### src/rtl/div_pkg.sv
// Shared constants and state encoding for the sequential restoring divider.
package div_pkg;

  localparam int WIDTH_DEF = 4;

  localparam logic [1:0] ST_IDLE = 2'd0;
  localparam logic [1:0] ST_RUN  = 2'd1;
  localparam logic [1:0] ST_DONE = 2'd2;

  // Sliced down to WIDTH at the point of use.
  localparam logic [63:0] OVF_QUOT_ALL = '1;

  typedef enum logic [1:0] {
    S_IDLE = ST_IDLE,
    S_RUN  = ST_RUN,
    S_DONE = ST_DONE
  } div_state_t;

endpackage

### src/rtl/div_step.sv
// One restoring-division step: shift in a dividend bit, trial-subtract the divisor.
module div_step #(
  parameter int WIDTH = 4
) (
  input  logic [WIDTH-1:0] i_rem,
  input  logic             i_bit,
  input  logic [WIDTH-1:0] i_divisor,
  output logic [WIDTH-1:0] o_rem,
  output logic             o_qbit
);

  logic [WIDTH:0] w_shift;
  logic [WIDTH:0] w_diff;

  assign w_shift = {i_rem, i_bit};
  assign w_diff  = w_shift - {1'b0, i_divisor};
  assign o_qbit  = ~w_diff[WIDTH];
  // The partial remainder stays below the divisor, so the restored value fits in WIDTH bits.
  assign o_rem   = o_qbit ? w_diff[WIDTH-1:0] : w_shift[WIDTH-1:0];

endmodule

### src/rtl/seq_divider.sv
// Sequential radix-2 restoring divider, 2W/W -> W quotient + W remainder, one bit per clock.
// Optional SEQ_DIVIDER_BYPASS_EN: divide-by-one with a zero upper half completes without RUN.
import div_pkg::*;

module seq_divider #(
  parameter int WIDTH = WIDTH_DEF
) (
  input  logic               clk,
  input  logic               reset,
  input  logic               start,
  input  logic [2*WIDTH-1:0] dividend,
  input  logic [WIDTH-1:0]   divisor,
  output logic               busy,
  output logic               done,
  output logic [WIDTH-1:0]   quotient,
  output logic [WIDTH-1:0]   remainder,
  output logic               ovf
);

  localparam int CW = (WIDTH > 1) ? $clog2(WIDTH) : 1;
  localparam logic [CW-1:0] LAST_CNT = CW'(WIDTH - 1);

  div_state_t       r_state;
  logic [WIDTH-1:0] r_rem;
  logic [WIDTH-1:0] r_q;
  logic [WIDTH-1:0] r_div;
  logic [CW-1:0]    r_count;
  logic             r_busy;
  logic             r_done;
  logic [WIDTH-1:0] r_quot;
  logic [WIDTH-1:0] r_remo;
  logic             r_ovf;

  logic [WIDTH-1:0] w_hi;
  logic [WIDTH-1:0] w_lo;
  logic             w_ovf_det;
  logic [WIDTH-1:0] w_rem_next;
  logic             w_qbit;
  logic [WIDTH-1:0] w_q_next;

  assign w_hi      = dividend[2*WIDTH-1:WIDTH];
  assign w_lo      = dividend[WIDTH-1:0];
  assign w_ovf_det = (divisor == '0) || (w_hi >= divisor);
  assign w_q_next  = {r_q[WIDTH-2:0], w_qbit};

  div_step #(.WIDTH(WIDTH)) u_step (
    .i_rem     (r_rem),
    .i_bit     (r_q[WIDTH-1]),
    .i_divisor (r_div),
    .o_rem     (w_rem_next),
    .o_qbit    (w_qbit)
  );

  always_ff @(posedge clk) begin
    if (reset) begin
      r_state <= S_IDLE;
      r_rem   <= '0;
      r_q     <= '0;
      r_div   <= '0;
      r_count <= '0;
      r_busy  <= 1'b0;
      r_done  <= 1'b0;
      r_quot  <= '0;
      r_remo  <= '0;
      r_ovf   <= 1'b0;
    end else begin
      case (r_state)
        S_IDLE: begin
          r_done <= 1'b0;
          if (start) begin
            if (w_ovf_det) begin
              r_state <= S_DONE;
              r_done  <= 1'b1;
              r_quot  <= OVF_QUOT_ALL[WIDTH-1:0];
              r_remo  <= w_lo;
              r_ovf   <= 1'b1;
`ifdef SEQ_DIVIDER_BYPASS_EN
            end else if ((divisor == WIDTH'(1)) && (w_hi == '0)) begin
              r_state <= S_DONE;
              r_done  <= 1'b1;
              r_quot  <= w_lo;
              r_remo  <= '0;
              r_ovf   <= 1'b0;
`endif
            end else begin
              r_state <= S_RUN;
              r_busy  <= 1'b1;
              r_rem   <= w_hi;
              r_q     <= w_lo;
              r_div   <= divisor;
              r_count <= '0;
              r_ovf   <= 1'b0;
            end
          end
        end
        S_RUN: begin
          r_rem   <= w_rem_next;
          r_q     <= w_q_next;
          r_count <= r_count + CW'(1);
          if (r_count == LAST_CNT) begin
            r_state <= S_DONE;
            r_busy  <= 1'b0;
            r_done  <= 1'b1;
            r_quot  <= w_q_next;
            r_remo  <= w_rem_next;
          end
        end
        S_DONE: begin
          r_done  <= 1'b0;
          r_state <= S_IDLE;
        end
        default: begin
          r_state <= S_IDLE;
          r_busy  <= 1'b0;
          r_done  <= 1'b0;
        end
      endcase
    end
  end

  assign busy      = r_busy;
  assign done      = r_done;
  assign quotient  = r_quot;
  assign remainder = r_remo;
  assign ovf       = r_ovf;

endmodule

### config.mk
export PLATFORM = asap7
export DESIGN_NAME = seq_divider
export DESIGN_NICKNAME = d
export VERILOG_FILES = /design/src/rtl/div_pkg.sv /design/src/rtl/div_step.sv /design/src/rtl/seq_divider.sv
export SDC_FILE = /design/constraint.sdc
export NUM_CORES = 1
export LEC_CHECK = 0
export ABC_AREA = 1
export BUFFER_PORTS_ARGS = -buffer_cell BUFx2_ASAP7_75t_R
export CAP_MARGIN = 20
export CORE_ASPECT_RATIO = 0.5
export CORE_UTILIZATION = 45
export CORNER = TC
export DETAILED_ROUTE_END_ITERATION = 7
export PLACE_DENSITY = 0.78
export SLEW_MARGIN = 20
export SYNTH_ARGS = -nofsm -noshare
export SYNTH_HDL_FRONTEND = slang
export SYNTH_SLANG_ARGS = --single-unit
### constraint.sdc
# times in ps, capacitances in fF
create_clock -name clk -period 860 [get_ports clk]
set_clock_uncertainty 15 [all_clocks]
set_input_delay 43 -clock clk [delete_from_list [all_inputs] [get_ports clk]]
set_output_delay 43 -clock clk [all_outputs]
set_load 2 [all_outputs]
# After elaboration in Yosys (flattened, before gate mapping)
# Cells that the tools add are included.
op_classes:
  n_addsub: 2
  multipliers: 0
  div: 0
  magnitude_cmp: 1
  n_eq_ne: 7
  shifts: 0
  muxes: 30
  n_bitwise: 3
  reduce_logical: 10
ops:
  columns: ["operator", "n"]
  rows:
  - ["$mux 4", 11]
  - ["$pmux 4 s2", 4]
  - ["$mux 2", 5]
  - ["$ne 2x2->1 const B", 4]
  - ["$pmux 2 s2", 2]
  - ["$reduce_and 4->1", 2]
  - ["$mux 1", 6]
  - ["$reduce_and 3->1", 2]
  - ["$sub 5x4->5", 1]
  - ["$eq 2x2->1 const B", 2]
  - ["$ge 4x4->1", 1]
  - ["$logic_not 4->1", 1]
  - ["$reduce_and 2->1", 2]
  - ["$not 1->1", 3]
  - ["$pmux 1 s3", 1]
  - ["$add 2x1->2 const B", 1]
  - ["$eq 2x1->1 const B", 1]
  - ["$logic_not 2->1", 1]
  - ["$pmux 1 s2", 1]
  - ["$reduce_bool 2->1", 1]
  - ["$logic_or 1x1->1", 1]
totals:
  ff_bits: 27
  latch_bits: 0
  mem_bits_rw: 0
  romBits: 0
  wordCells: 63
  memories: 0

# Longest topological paths before layout
# Gate-level depths: netlist of the first run.
depth:
  depth_word: 5
  mapped_depth: 10
  ltp_nobuf: 10

# Cells and area by module
# Synthesis of the first run repeated with hierarchy kept, for this count alone.
unflattened:
  cells_unflattened: 231
  area_unflattened_um2: 26.550
by_module_without_submodules:
  columns: ["module", "instances", "cells_each", "area_per_inst_um2", "seq_area_each_um2"]
  rows:
  - ["seq_divider", 1, 187, 22.001, 7.873]
  - ["div_step", 1, 44, 4.549, 0.000]

# Worst setup path after synthesis of the first run
# OpenSTA, ideal clock, no wires.
synth_path:
  path_type: "register to register"
  startpoint: "register r_q[3]"
  endpoint: "register r_rem[3]"
  arrival_ps: 287.7
  path_slack_ps: 536.4
  stages_incl_launch_ff: 11
  n_path_buf: 0
  period_less_slack_ps: 323.6
  path_cell_list: "DFFHQNx1 INVx1 NOR2x1 FAx1 AOI21x1 INVx1 AOI21x1 XOR2x2 NOR2x1 OAI21x1 AOI21x1"
synth_between:
  elab_chain_cells: 3
synth_rtl:
  columns: ["element", "line_no", "rtl"]
  rows:
  - ["from (decl)", "seq_divider.sv:25", "logic [WIDTH-1:0] r_q;"]
  - ["from (signal assigned)", "seq_divider.sv:89", "r_q <= w_lo;"]
  - ["from (signal assigned)", "seq_divider.sv:98", "r_q <= w_q_next;"]
  - ["$sub 5x4->5", "div_step.sv:16", "assign w_diff = w_shift - {1'b0, i_divisor};"]
  - ["$mux 4", "div_step.sv:19", "assign o_rem = o_qbit ? w_diff[WIDTH-1:0] : w_shift[WIDTH-1:0];"]
  - ["$pmux 4 s2", "seq_divider.sv:67", "case (r_state)"]
  - ["to (signal assigned)", "seq_divider.sv:88", "r_rem <= w_hi;"]
  - ["to (signal assigned)", "seq_divider.sv:97", "r_rem <= w_rem_next;"]
  - ["to (decl)", "seq_divider.sv:24", "logic [WIDTH-1:0] r_rem;"]
# No other way between the ends.
# A chain may end at the register's enable or synchronous reset.

# Worst setup path after layout of the first run
layout_path:
  startpoint: "register r_q[3]"
  endpoint: "register r_rem[2]"
# The elaborated chain is that of the path after synthesis.

==> metrics.log, run 1 <==
[metrics] share of final-layout standard cells stronger than drive strength 1: 0.3170
[metrics] antenna cells: 0
[metrics] Clock Tree Root: BUFx2_ASAP7_75t_R
[metrics] final worst path period share: 0.4092
[metrics] clk sink count: 27
[metrics] count of buffers added by post-CTS timing repair for setup: 0
[metrics] die height: 7.098 microns
[metrics] Die Footprint: 86.56 sq um
[metrics] I/O pins: 26
[metrics] Syn Std Cell Area: 23.39 sq um
[metrics] sequential element share of the synthesized area: 0.3367
[metrics] Max VDD drop: 0.001449 V
[metrics] Slew @ Worst Pin: 165.3 ps
[metrics] Remaining Overflow, GRT: 0
[metrics] Port Buffers: 25
[metrics] kind of launch point of the worst setup path: register
[metrics] M3 layer wire length in the routed design: 179 microns
[metrics] overall global routing resource usage: 0.06019
[metrics] initial core utilization: 0.4740
[metrics] number of nets in the layout: 242
[metrics] pin count of the biggest net entering global routing: 18
[metrics] Leak: 20.80 nW
[metrics] number of placement rows: 18
[metrics] area added between synthesis and finish: 14.96%
[metrics] worst endpoint data arrival time: 375 ps
[metrics] number of nets with antenna violations after routing: 0
[metrics] area share of the largest cell type after synthesis: 0.3367
[metrics] die width: 12.20 microns
[metrics] area taken by flip-flops and latches: 7.873 sq um
[metrics] CTS tree: done
[metrics] WL/cell: 1.500 microns
[metrics] via count of the first global-routing pass: 1546
[metrics] number of setup violations in the final report: 0
[metrics] PnR Total Power: 0.1188 mW
[metrics] Critical Path End Type: register
[metrics] clock transition at the register clock pins on the worst setup and hold paths after CTS: 52 ps
[metrics] type of the worst setup path: reg2reg
[metrics] number of instances in the synthesized netlist: 191
[metrics] max frequency: 2.842 GHz
[metrics] Critical Path Fanout Max: 5
[metrics] total negative slack for setup checks: 0 ps
[metrics] post-layout instance area: 26.89 sq um
[metrics] worst hold margin: 6.496 ps
[metrics] dpl hpwl: 320.3 microns
[metrics] cell taking the most area after synthesis: DFFHQNx1_ASAP7_75t_R
[metrics] RSZ-0062 raised after global routing: no
[metrics] drt via density: 6.196
[metrics] count of vias placed by the detailed router: 1611
[metrics] clock buffer count from CTS: 3
[metrics] average footprint of a synthesized cell: 0.1224 sq um
[metrics] Core Region: 49.34 sq um
[metrics] count of fill cells added during filler insertion: 270
[metrics] area of the multi-input gates: 13.36 sq um
[metrics] insertion delay to the later sink of the worst-skew pair: 54 ps
[metrics] placed cell area: 25.89 sq um
[metrics] Max Transition Viols Final: 0
[metrics] number of design rule violations left after detail routing: 0
[metrics] Final Wtd Congestion: 0.5434
[metrics] total power divided by cell area: 4419 nW/um^2
[metrics] number of levels the H-tree was split into: 1
[metrics] cell types with the largest area share after synthesis: DFFHQNx1_ASAP7_75t_R (34%), AOI21x1_ASAP7_75t_R (17%), OAI21x1_ASAP7_75t_R (10%)
[metrics] routed wire length on M4: 24 microns
[metrics] hold buffer count at CTS: 9
[metrics] library cells used by synthesis: 24
[metrics] post-layout minimum cycle time: 351.9 ps
[metrics] flops & latches, synth: 27
[metrics] clk buf depth: 2
[metrics] worst endpoint required time: 883 ps
[metrics] Final Routed Wirelength: 390 microns
[metrics] post-route non-filler standard cell count: 260
[metrics] # Max-Cap Violations: 0
[metrics] placed cell count: 247
[metrics] Synthesized Nets: 208
[metrics] outcome: complete, no violations
[metrics] count of final hold-check violations: 0
[metrics] Synth Warn #: 1
[metrics] 1st-pass router iterations: 3
[metrics] headroom to the max-slew limit: 0.4836
[metrics] # resized after CTS: 0
[metrics] Hold Crit Class: in2reg
[metrics] global-route wire length before repair: 684 microns
[metrics] total routed wire length on the M2 layer: 164 microns
[metrics] initial DRC count: 17
==> state kept, by name, indices dropped and copies added (netlist names) <==
signal,count
quotient,4
r_q,4
r_div,4
remainder,4
ovf,1
r_rem,4
r_count,2
r_state,2
done,1
busy,1
==> cell families (layout without fill, tap and decap cells) <==
group / count (synthesis) / after routing / share of synthesized area
flops: 27 / 27 / 0.3367
fa+ha+maj: 2 / 2 / 0.01746
compound gates: 78 / 78 / 0.3797
xor+xnor: 6 / 6 / 0.04115
buf+inv: 44 / 77 / 0.09227
simple gates: 34 / 34 / 0.1328
==> critical path: stages (launching register included) <==
cell,delay [ps]
DFFHQNx1_ASAP7_75t_R,76
INVx1_ASAP7_75t_R,19
NOR2x1_ASAP7_75t_R,15
FAx1_ASAP7_75t_R,56
AOI21x1_ASAP7_75t_R,30
INVx1_ASAP7_75t_R,17
AOI21x1_ASAP7_75t_R,17
XOR2x2_ASAP7_75t_R,41
NOR2x1_ASAP7_75t_R,16
OAI21x1_ASAP7_75t_R,16
AOI21x1_ASAP7_75t_R,16
==> report_power, final <==
part | switching [mW] | internal (mW)
combinational | 0.0300 | 0.0202
sequential | 0.00533 | 0.0461
clock | 0.0125 | 0.00453
==> layout make-up <==
class	count	share of cell area
Clock buffer	3	0.008134
Clock inverter	1	0.004338
Inverter	39	0.06670
Multi-Input combinational cell	120	0.4967
Sequential cell	27	0.2928
Tap cell	36	0.03905
Timing Repair Buffer	34	0.09219
==> cells in the mapped netlist (all sizes together) <==
library cell and n:
XOR2 2, AOI22 1, NAND3 1, AO21 6, DFFHQN 27, OAI22 1, NOR2 13, FA 2
NAND2 9, BUF 5, OAI21 21, INV 39, AOI21 34, AOI211 1, OA211 2, AND3 3
OA21 12, XNOR2 4, AND2 8
==> worst paths after layout <==
kind / cells past startpoint / end / slack, ps / startpoint
setup / recovery: 10 / r_rem[2] / 508 / r_q[3]
hold / removal: 3 / r_div[0] / 6 / divisor[0]
setup reg to reg: 10 / r_rem[2] / 508 / r_q[3]
hold reg to reg: 1 / quotient[0] / 36 / quotient[0]
==> metrics by stage <==
step	worst slack [ps]	util
final	508.1	0.5449
after global placement	518.3	0.5248
after global routing	490.8	0.5449
after detailed placement	515.7	0.5248
after floorplan	536.4	-
after CTS	505.7	0.5449
==> layer usage <==
layer	GRT usage	vias up	share of wire
M1	-	677	-
M5	0.02302	0	0.056
M3	0.1126	67	0.46
M7	0	-	0
M2	0.1422	844	0.42
M6	0	0	0
M4	0.01705	23	0.062
==> cells in the final DEF, fill, tap and decap left out, drive strengths merged <==
| master | instances |
|---|---|
| INV | 40 |
| BUF | 37 |
| AOI21 | 34 |
| DFFHQN | 27 |
| OAI21 | 21 |
| NOR2 | 13 |
| OA21 | 12 |
| NAND2 | 9 |
| AND2 | 8 |
| AO21 | 6 |
| XNOR2 | 4 |
| AND3 | 3 |
| XOR2 | 2 |
| OA211 | 2 |
| FA | 2 |
| AOI22 | 1 |
| OAI22 | 1 |
| NAND3 | 1 |
| AOI211 | 1 |
Power figures use the tool's default switching activity.
==> run 2, diff against run 1 <==
- clock period: 860 -> 330 ps (I/O delays scaled with it)
==> run 2 against run 1 <==
Against the previous run: global-route usage is 0.69 points higher; utilization is 4.5 points higher; combinational power increased to 2.8 times the previous value; critical path depth shrank 1; via count grew 10%; worst setup slack lost 480 ps; largest cell class unchanged; highest routed layer unchanged.
==> metrics.log, run 2 (synthesis gave the netlist of run 1 again) <==
[metrics] outcome: complete, no violations
[metrics] total negative slack for setup checks: 0 ps (unchanged)
[metrics] initial core utilization: 0.4740 (unchanged)
[metrics] antenna cells: 0 (unchanged)
[metrics] headroom to the max-slew limit: 0.6652 (+0.1816)
[metrics] Max Transition Viols Final: 0 (unchanged)
[metrics] pin count of the biggest net entering global routing: 18 (unchanged)
[metrics] Final Routed Wirelength: 428 microns (+9.7%)
[metrics] die width: 12.20 microns (unchanged)
[metrics] number of placement rows: 18 (unchanged)
[metrics] area added between synthesis and finish: 24.38%
[metrics] area taken by flip-flops and latches: 7.873 sq um (unchanged)
[metrics] number of nets with antenna violations after routing: 0 (unchanged)
[metrics] number of levels the H-tree was split into: 1 (unchanged)
[metrics] Die Footprint: 86.56 sq um (unchanged)
[metrics] Hold Crit Class: in2reg
[metrics] number of setup violations in the final report: 0 (unchanged)
[metrics] Remaining Overflow, GRT: 0 (unchanged)
[metrics] final worst path period share: 0.9263 (+0.5170)
[metrics] 1st-pass router iterations: 2 (-1)
[metrics] initial DRC count: 41 (+24)
[metrics] overall global routing resource usage: 0.06711 (+0.006915)
[metrics] commonest cells after routing, fill and taps aside: BUFx2_ASAP7_75t_R (60), INVx1_ASAP7_75t_R (36), AOI21x1_ASAP7_75t_R (34)
[metrics] count of final hold-check violations: 0 (unchanged)
[metrics] total power divided by cell area: 11050 nW/um^2 (+150%)
[metrics] max frequency: 3.272 GHz (+15%)
[metrics] global-route wire length before repair: 760 microns (+11%)
[metrics] CTS tree: done
[metrics] clock buffer count from CTS: 3 (unchanged)
[metrics] count of fill cells added during filler insertion: 255 (-5.6%)
[metrics] Clock Tree Root: BUFx2_ASAP7_75t_R
[metrics] depth of the most critical reg-to-reg path: 9 (-1)
[metrics] FF-to-FF setup slack: 24 ps (-484 ps)
[metrics] post-layout minimum cycle time: 305.7 ps (-46.26 ps)
[metrics] clk sink count: 27 (unchanged)
[metrics] kind of launch point of the worst setup path: register
[metrics] clock transition at the register clock pins on the worst setup and hold paths after CTS: 50 ps (-2 ps)
[metrics] beginning of the worst hold path: dividend[3]
[metrics] WL/cell: 1.481 microns (-1.3%)
[metrics] Critical Path Fanout Max: 5 (unchanged)
[metrics] # resized after CTS: 0 (unchanged)
[metrics] Leak: 23.39 nW (+12%)
[metrics] cell count of the worst hold path: 5 (+2)
[metrics] Core Region: 49.34 sq um (unchanged)
[metrics] leading cell type in the layout, fill and taps excluded: BUFx2_ASAP7_75t_R
[metrics] r2r startpoint: r_div[0]
[metrics] RSZ-0062 raised after global routing: no
[metrics] Final Wtd Congestion: 0.5358 (-1.4%)
[metrics] count of vias placed by the detailed router: 1777 (+10%)
[metrics] Critical Path End Type: register
[metrics] area of the multi-input gates: 13.36 sq um (unchanged)
[metrics] Max VDD drop: 0.003780 V (+160%)
[metrics] dpl hpwl: 324.3 microns (+1.2%)
[metrics] drt via density: 6.149 (-0.76%)
[metrics] reg-to-reg critical path endpoint: r_rem[0]
[metrics] Slew @ Worst Pin: 107.1 ps (-58.12 ps)
[metrics] insertion delay to the later sink of the worst-skew pair: 55 ps (about the same)
[metrics] Port Buffers: 25 (unchanged)
[metrics] # Max-Cap Violations: 0 (unchanged)
[metrics] clk buf depth: 2 (unchanged)
[metrics] share of final-layout standard cells stronger than drive strength 1: 0.3953 (+0.07829)
[metrics] PnR Total Power: 0.3215 mW (+170%)
[metrics] die height: 7.098 microns (unchanged)
[metrics] worst endpoint data arrival time: 332 ps (-43 ps)
[metrics] placed cell count: 253 (+2.4%)
[metrics] I/O pins: 26 (unchanged)
[metrics] number of design rule violations left after detail routing: 0 (unchanged)
[metrics] WHS Endpoint: remainder[3]
[metrics] via count of the first global-routing pass: 1822 (+18%)
[metrics] number of nets in the layout: 271 (+12%)
[metrics] worst hold margin: 2.228 ps (-4.269 ps)
[metrics] post-route non-filler standard cell count: 289 (+11%)
[metrics] worst endpoint required time: 357 ps (-527 ps)
[metrics] type of the worst setup path: reg2reg
[run 2: changes by cell type in the layout (fill, tap and decap cells not counted), sizes merged]
cell	delta
BUF	+29
[run 2: per-layer routing]
layer	global-route usage	wire (microns)	part of all wire	vias up
M1	-	-	-	735
M2	0.1467	175	0.41	936
M3	0.1379	199	0.46	80
M4	0.01843	29	0.068	26
M5	0.02352	23	0.054	0
M6	0	0	0	0
M7	0	0	0	-
[run 2: power breakdown]
| part | switching [mW] | internal [mW] | total (mW) | leakage [nW] |
|---|---|---|---|---|
| registers | 0.0135 | 0.120 | 0.134 | 6.08 |
| logic | 0.0820 | 0.0609 | 0.143 | 17.0 |
| clock network | 0.0330 | 0.0118 | 0.0448 | 0.358 |
[run 2: what timing repair did]
| item | 4_1_cts | 5_1_grt |
|---|---|---|
| setup buffers | 0 | 0 |
| endpoints found under the hold margin | 23 | 0 |
| hold buffers | 32 | 0 |
[run 2: critical path: stages (launching register included)]
cell and delay [ps]:
DFFHQNx1_ASAP7_75t_R 74, NOR2x1_ASAP7_75t_R 23, FAx1_ASAP7_75t_R 39, AOI21x1_ASAP7_75t_R 24
INVx1_ASAP7_75t_R 16, AOI21x1_ASAP7_75t_R 16, XOR2x2_ASAP7_75t_R 40, NOR2x1_ASAP7_75t_R 15
OAI21x1_ASAP7_75t_R 16, AOI21x1_ASAP7_75t_R 15
[run 2: how the worst max path moves through the flow]
| stage | to | from | cells past startpoint | slack (ps) |
|---|---|---|---|---|
| floorplan | r_rem[3] | r_q[3] | 10 | 6 |
| global placement | r_rem[3] | r_div[0] | 9 | 34 |
| detailed placement | r_rem[1] | r_div[0] | 9 | 30 |
| CTS | r_rem[1] | r_q[3] | 10 | 26 |
| global route | r_rem[3] | r_q[3] | 10 | 10 |
| finish | r_rem[0] | r_div[0] | 9 | 24 |
[run 2: through the flow]
step                area, sq um    util  setup slack [ps]
floorplan                 23.39       -             6.411
global placement          26.42  0.5355             34.32
detailed placement        26.42  0.5355             29.93
CTS                       29.09  0.5895             25.58
global route              29.09  0.5895             9.692
finish                    29.09  0.5895             24.33
[run 2: cell type report]
class,instances,area share
clock buffers,3,0.007519
clock inverters,1,0.004010
inverters,39,0.06165
multi-input cells,120,0.4591
flip-flops and latches,27,0.2707
well taps,36,0.03609
repair buffers,63,0.1609
==> run 3, diff against run 2 <==
- CELL_PAD_IN_SITES_DETAIL_PLACEMENT: unset -> 0
- CELL_PAD_IN_SITES_GLOBAL_PLACEMENT: unset -> 1
- PLACE_DENSITY: 0.78 -> 0.92
==> run 3 against run 2 <==
Against the previous run: maximum frequency is 0.93% lower; via count is 1.6% lower; largest cell class unchanged; critical path type unchanged; non-clock buffer count is 5 lower.
==> metrics.log, run 3 (synthesis gave the netlist of run 1 again) <==
[metrics] outcome: complete, no violations
[metrics] Clock Tree Root: BUFx2_ASAP7_75t_R
[metrics] type of the worst setup path: reg2reg
[metrics] total negative slack for setup checks: 0 ps (unchanged)
[metrics] r2r startpoint: r_div[0]
[metrics] Critical Path End Type: register
[metrics] leading cell type in the layout, fill and taps excluded: BUFx2_ASAP7_75t_R
[metrics] pin count of the biggest net entering global routing: 15 (-3)
[metrics] CTS tree: done
[metrics] insertion delay to the later sink of the worst-skew pair: 51 ps (-4 ps)
[metrics] Final Routed Wirelength: 426 microns (-0.47%)
[metrics] Max Transition Viols Final: 0 (unchanged)
[metrics] die height: 7.098 microns (unchanged)
[metrics] area added between synthesis and finish: 22.63%
[metrics] initial core utilization: 0.4740 (unchanged)
[metrics] number of placement rows: 18 (unchanged)
[metrics] die width: 12.20 microns (unchanged)
[metrics] worst endpoint data arrival time: 335 ps (+3 ps)
[metrics] Port Buffers: 25 (unchanged)
[metrics] 1st-pass router iterations: 2 (unchanged)
[metrics] clk buf depth: 2 (unchanged)
[metrics] # Max-Cap Violations: 0 (unchanged)
[metrics] clock transition at the register clock pins on the worst setup and hold paths after CTS: 44 ps (-6 ps)
[metrics] number of setup violations in the final report: 0 (unchanged)
[metrics] headroom to the max-slew limit: 0.6684 (+0.003246)
[metrics] FF-to-FF setup slack: 21 ps (-3 ps)
[metrics] global-route wire length before repair: 734 microns (-3.4%)
[metrics] beginning of the worst hold path: dividend[0]
[metrics] via count of the first global-routing pass: 1762 (-3.3%)
[metrics] total power divided by cell area: 11010 nW/um^2 (-0.35%)
[metrics] initial DRC count: 51 (+24%)
[metrics] count of vias placed by the detailed router: 1749 (-1.6%)
[metrics] number of nets in the layout: 266 (-1.8%)
[metrics] worst endpoint required time: 357 ps (about the same)
[metrics] I/O pins: 26 (unchanged)
[metrics] number of levels the H-tree was split into: 1 (unchanged)
[metrics] post-layout minimum cycle time: 308.5 ps (+2.855 ps)
[metrics] number of nets with antenna violations after routing: 0 (unchanged)
[metrics] WL/cell: 1.500 microns (+1.3%)
[metrics] RSZ-0062 raised after global routing: no
[metrics] commonest cells after routing, fill and taps aside: BUFx2_ASAP7_75t_R (56), INVx1_ASAP7_75t_R (36), AOI21x1_ASAP7_75t_R (34)
[metrics] final worst path period share: 0.9349 (+0.008652)
[metrics] antenna cells: 0 (unchanged)
[metrics] count of fill cells added during filler insertion: 259 (+1.6%)
[metrics] # resized after CTS: 0 (unchanged)
[metrics] Hold Crit Class: in2reg
[metrics] Core Region: 49.34 sq um (unchanged)
[metrics] Leak: 22.89 nW (-2.2%)
[metrics] worst hold margin: 3.797 ps (+1.570 ps)
[metrics] clk sink count: 27 (unchanged)
[metrics] clock buffer count from CTS: 3 (unchanged)
[metrics] number of design rule violations left after detail routing: 0 (unchanged)
[metrics] Remaining Overflow, GRT: 0 (unchanged)
[metrics] depth of the most critical reg-to-reg path: 9 (unchanged)
[metrics] Die Footprint: 86.56 sq um (unchanged)
[metrics] share of final-layout standard cells stronger than drive strength 1: 0.3831 (-0.01219)
[metrics] kind of launch point of the worst setup path: register
[metrics] Max VDD drop: 0.003683 V (-2.6%)
[metrics] reg-to-reg critical path endpoint: r_rem[1]
[metrics] count of final hold-check violations: 0 (unchanged)
[metrics] Slew @ Worst Pin: 106.1 ps (-1.039 ps)
[metrics] overall global routing resource usage: 0.06506 (-0.002044)
[metrics] Final Wtd Congestion: 0.5120 (-4.4%)
[metrics] WHS Endpoint: r_q[0]
[metrics] cell count of the worst hold path: 6 (+1)
[metrics] drt via density: 6.158 (+0.16%)
[metrics] dpl hpwl: 338.2 microns (+4.3%)
[metrics] max frequency: 3.241 GHz (-0.93%)
[metrics] Critical Path Fanout Max: 5 (unchanged)
run 3: cell type report:
cell class                 instances  area, sq um  share of cell area
inverter                          39        1.793             0.06253
multi-input combinational        120        13.36              0.4657
tap                               36        1.050             0.03660
timing repair buffer              58        4.316              0.1505
clock buffer                       4       0.2916             0.01017
sequential                        27        7.873              0.2745
run 3: metrics by stage:
stage	power [mW]	std cells	util	setup WS [ps]	area [sq um]
final	0.3159	284	0.5813	21.48	28.68
after global routing	0.3271	284	0.5813	7.898	28.68
after CTS	0.3166	284	0.5813	24.44	28.68
after detailed placement	0.2733	253	0.5355	25.80	26.42
after global placement	0.2722	253	0.5355	34.52	26.42
after floorplan	0.2479	191	-	6.411	23.39
run 3: per-layer routing:
metal,GRT usage,vias to the layer above,routed length (microns)
M7,0,-,0
M6,0,0,0
M5,0.01652,0,17
M4,0.01889,20,32
M3,0.1312,81,197
M2,0.1495,923,178
M1,-,725,-
run 3: report_power, final:
group          total, mW  internal, mW  switching (mW)
logic              0.141        0.0594          0.0816
clock network     0.0409        0.0124          0.0284
registers          0.134         0.120          0.0137
run 3: worst max-delay path by stage:
stage,end,cells after the start,startpoint,slack (ps)
2_1_floorplan,r_rem[3],10,r_q[3],6
3_3_place_gp,r_rem[3],9,r_div[0],35
3_5_place_dp,r_rem[1],9,r_div[0],26
4_1_cts,r_rem[3],9,r_div[0],24
5_1_grt,r_rem[1],9,r_div[0],8
6_report,r_rem[1],9,r_div[0],21
run 3: repair_timing:
item	4_1_cts	5_1_grt
hold buffers	27	0
endpoints found under the hold margin	22	0
setup buffers	0	0
run 3: worst max-delay path, cell delays in order, from the launching register on:
cell	delay, ps
DFFHQNx1_ASAP7_75t_R	74
NOR2x1_ASAP7_75t_R	23
FAx1_ASAP7_75t_R	39
AOI21x1_ASAP7_75t_R	26
INVx1_ASAP7_75t_R	16
AOI21x1_ASAP7_75t_R	16
XOR2x2_ASAP7_75t_R	40
NOR2x1_ASAP7_75t_R	16
OAI21x1_ASAP7_75t_R	16
AOI21x1_ASAP7_75t_R	15
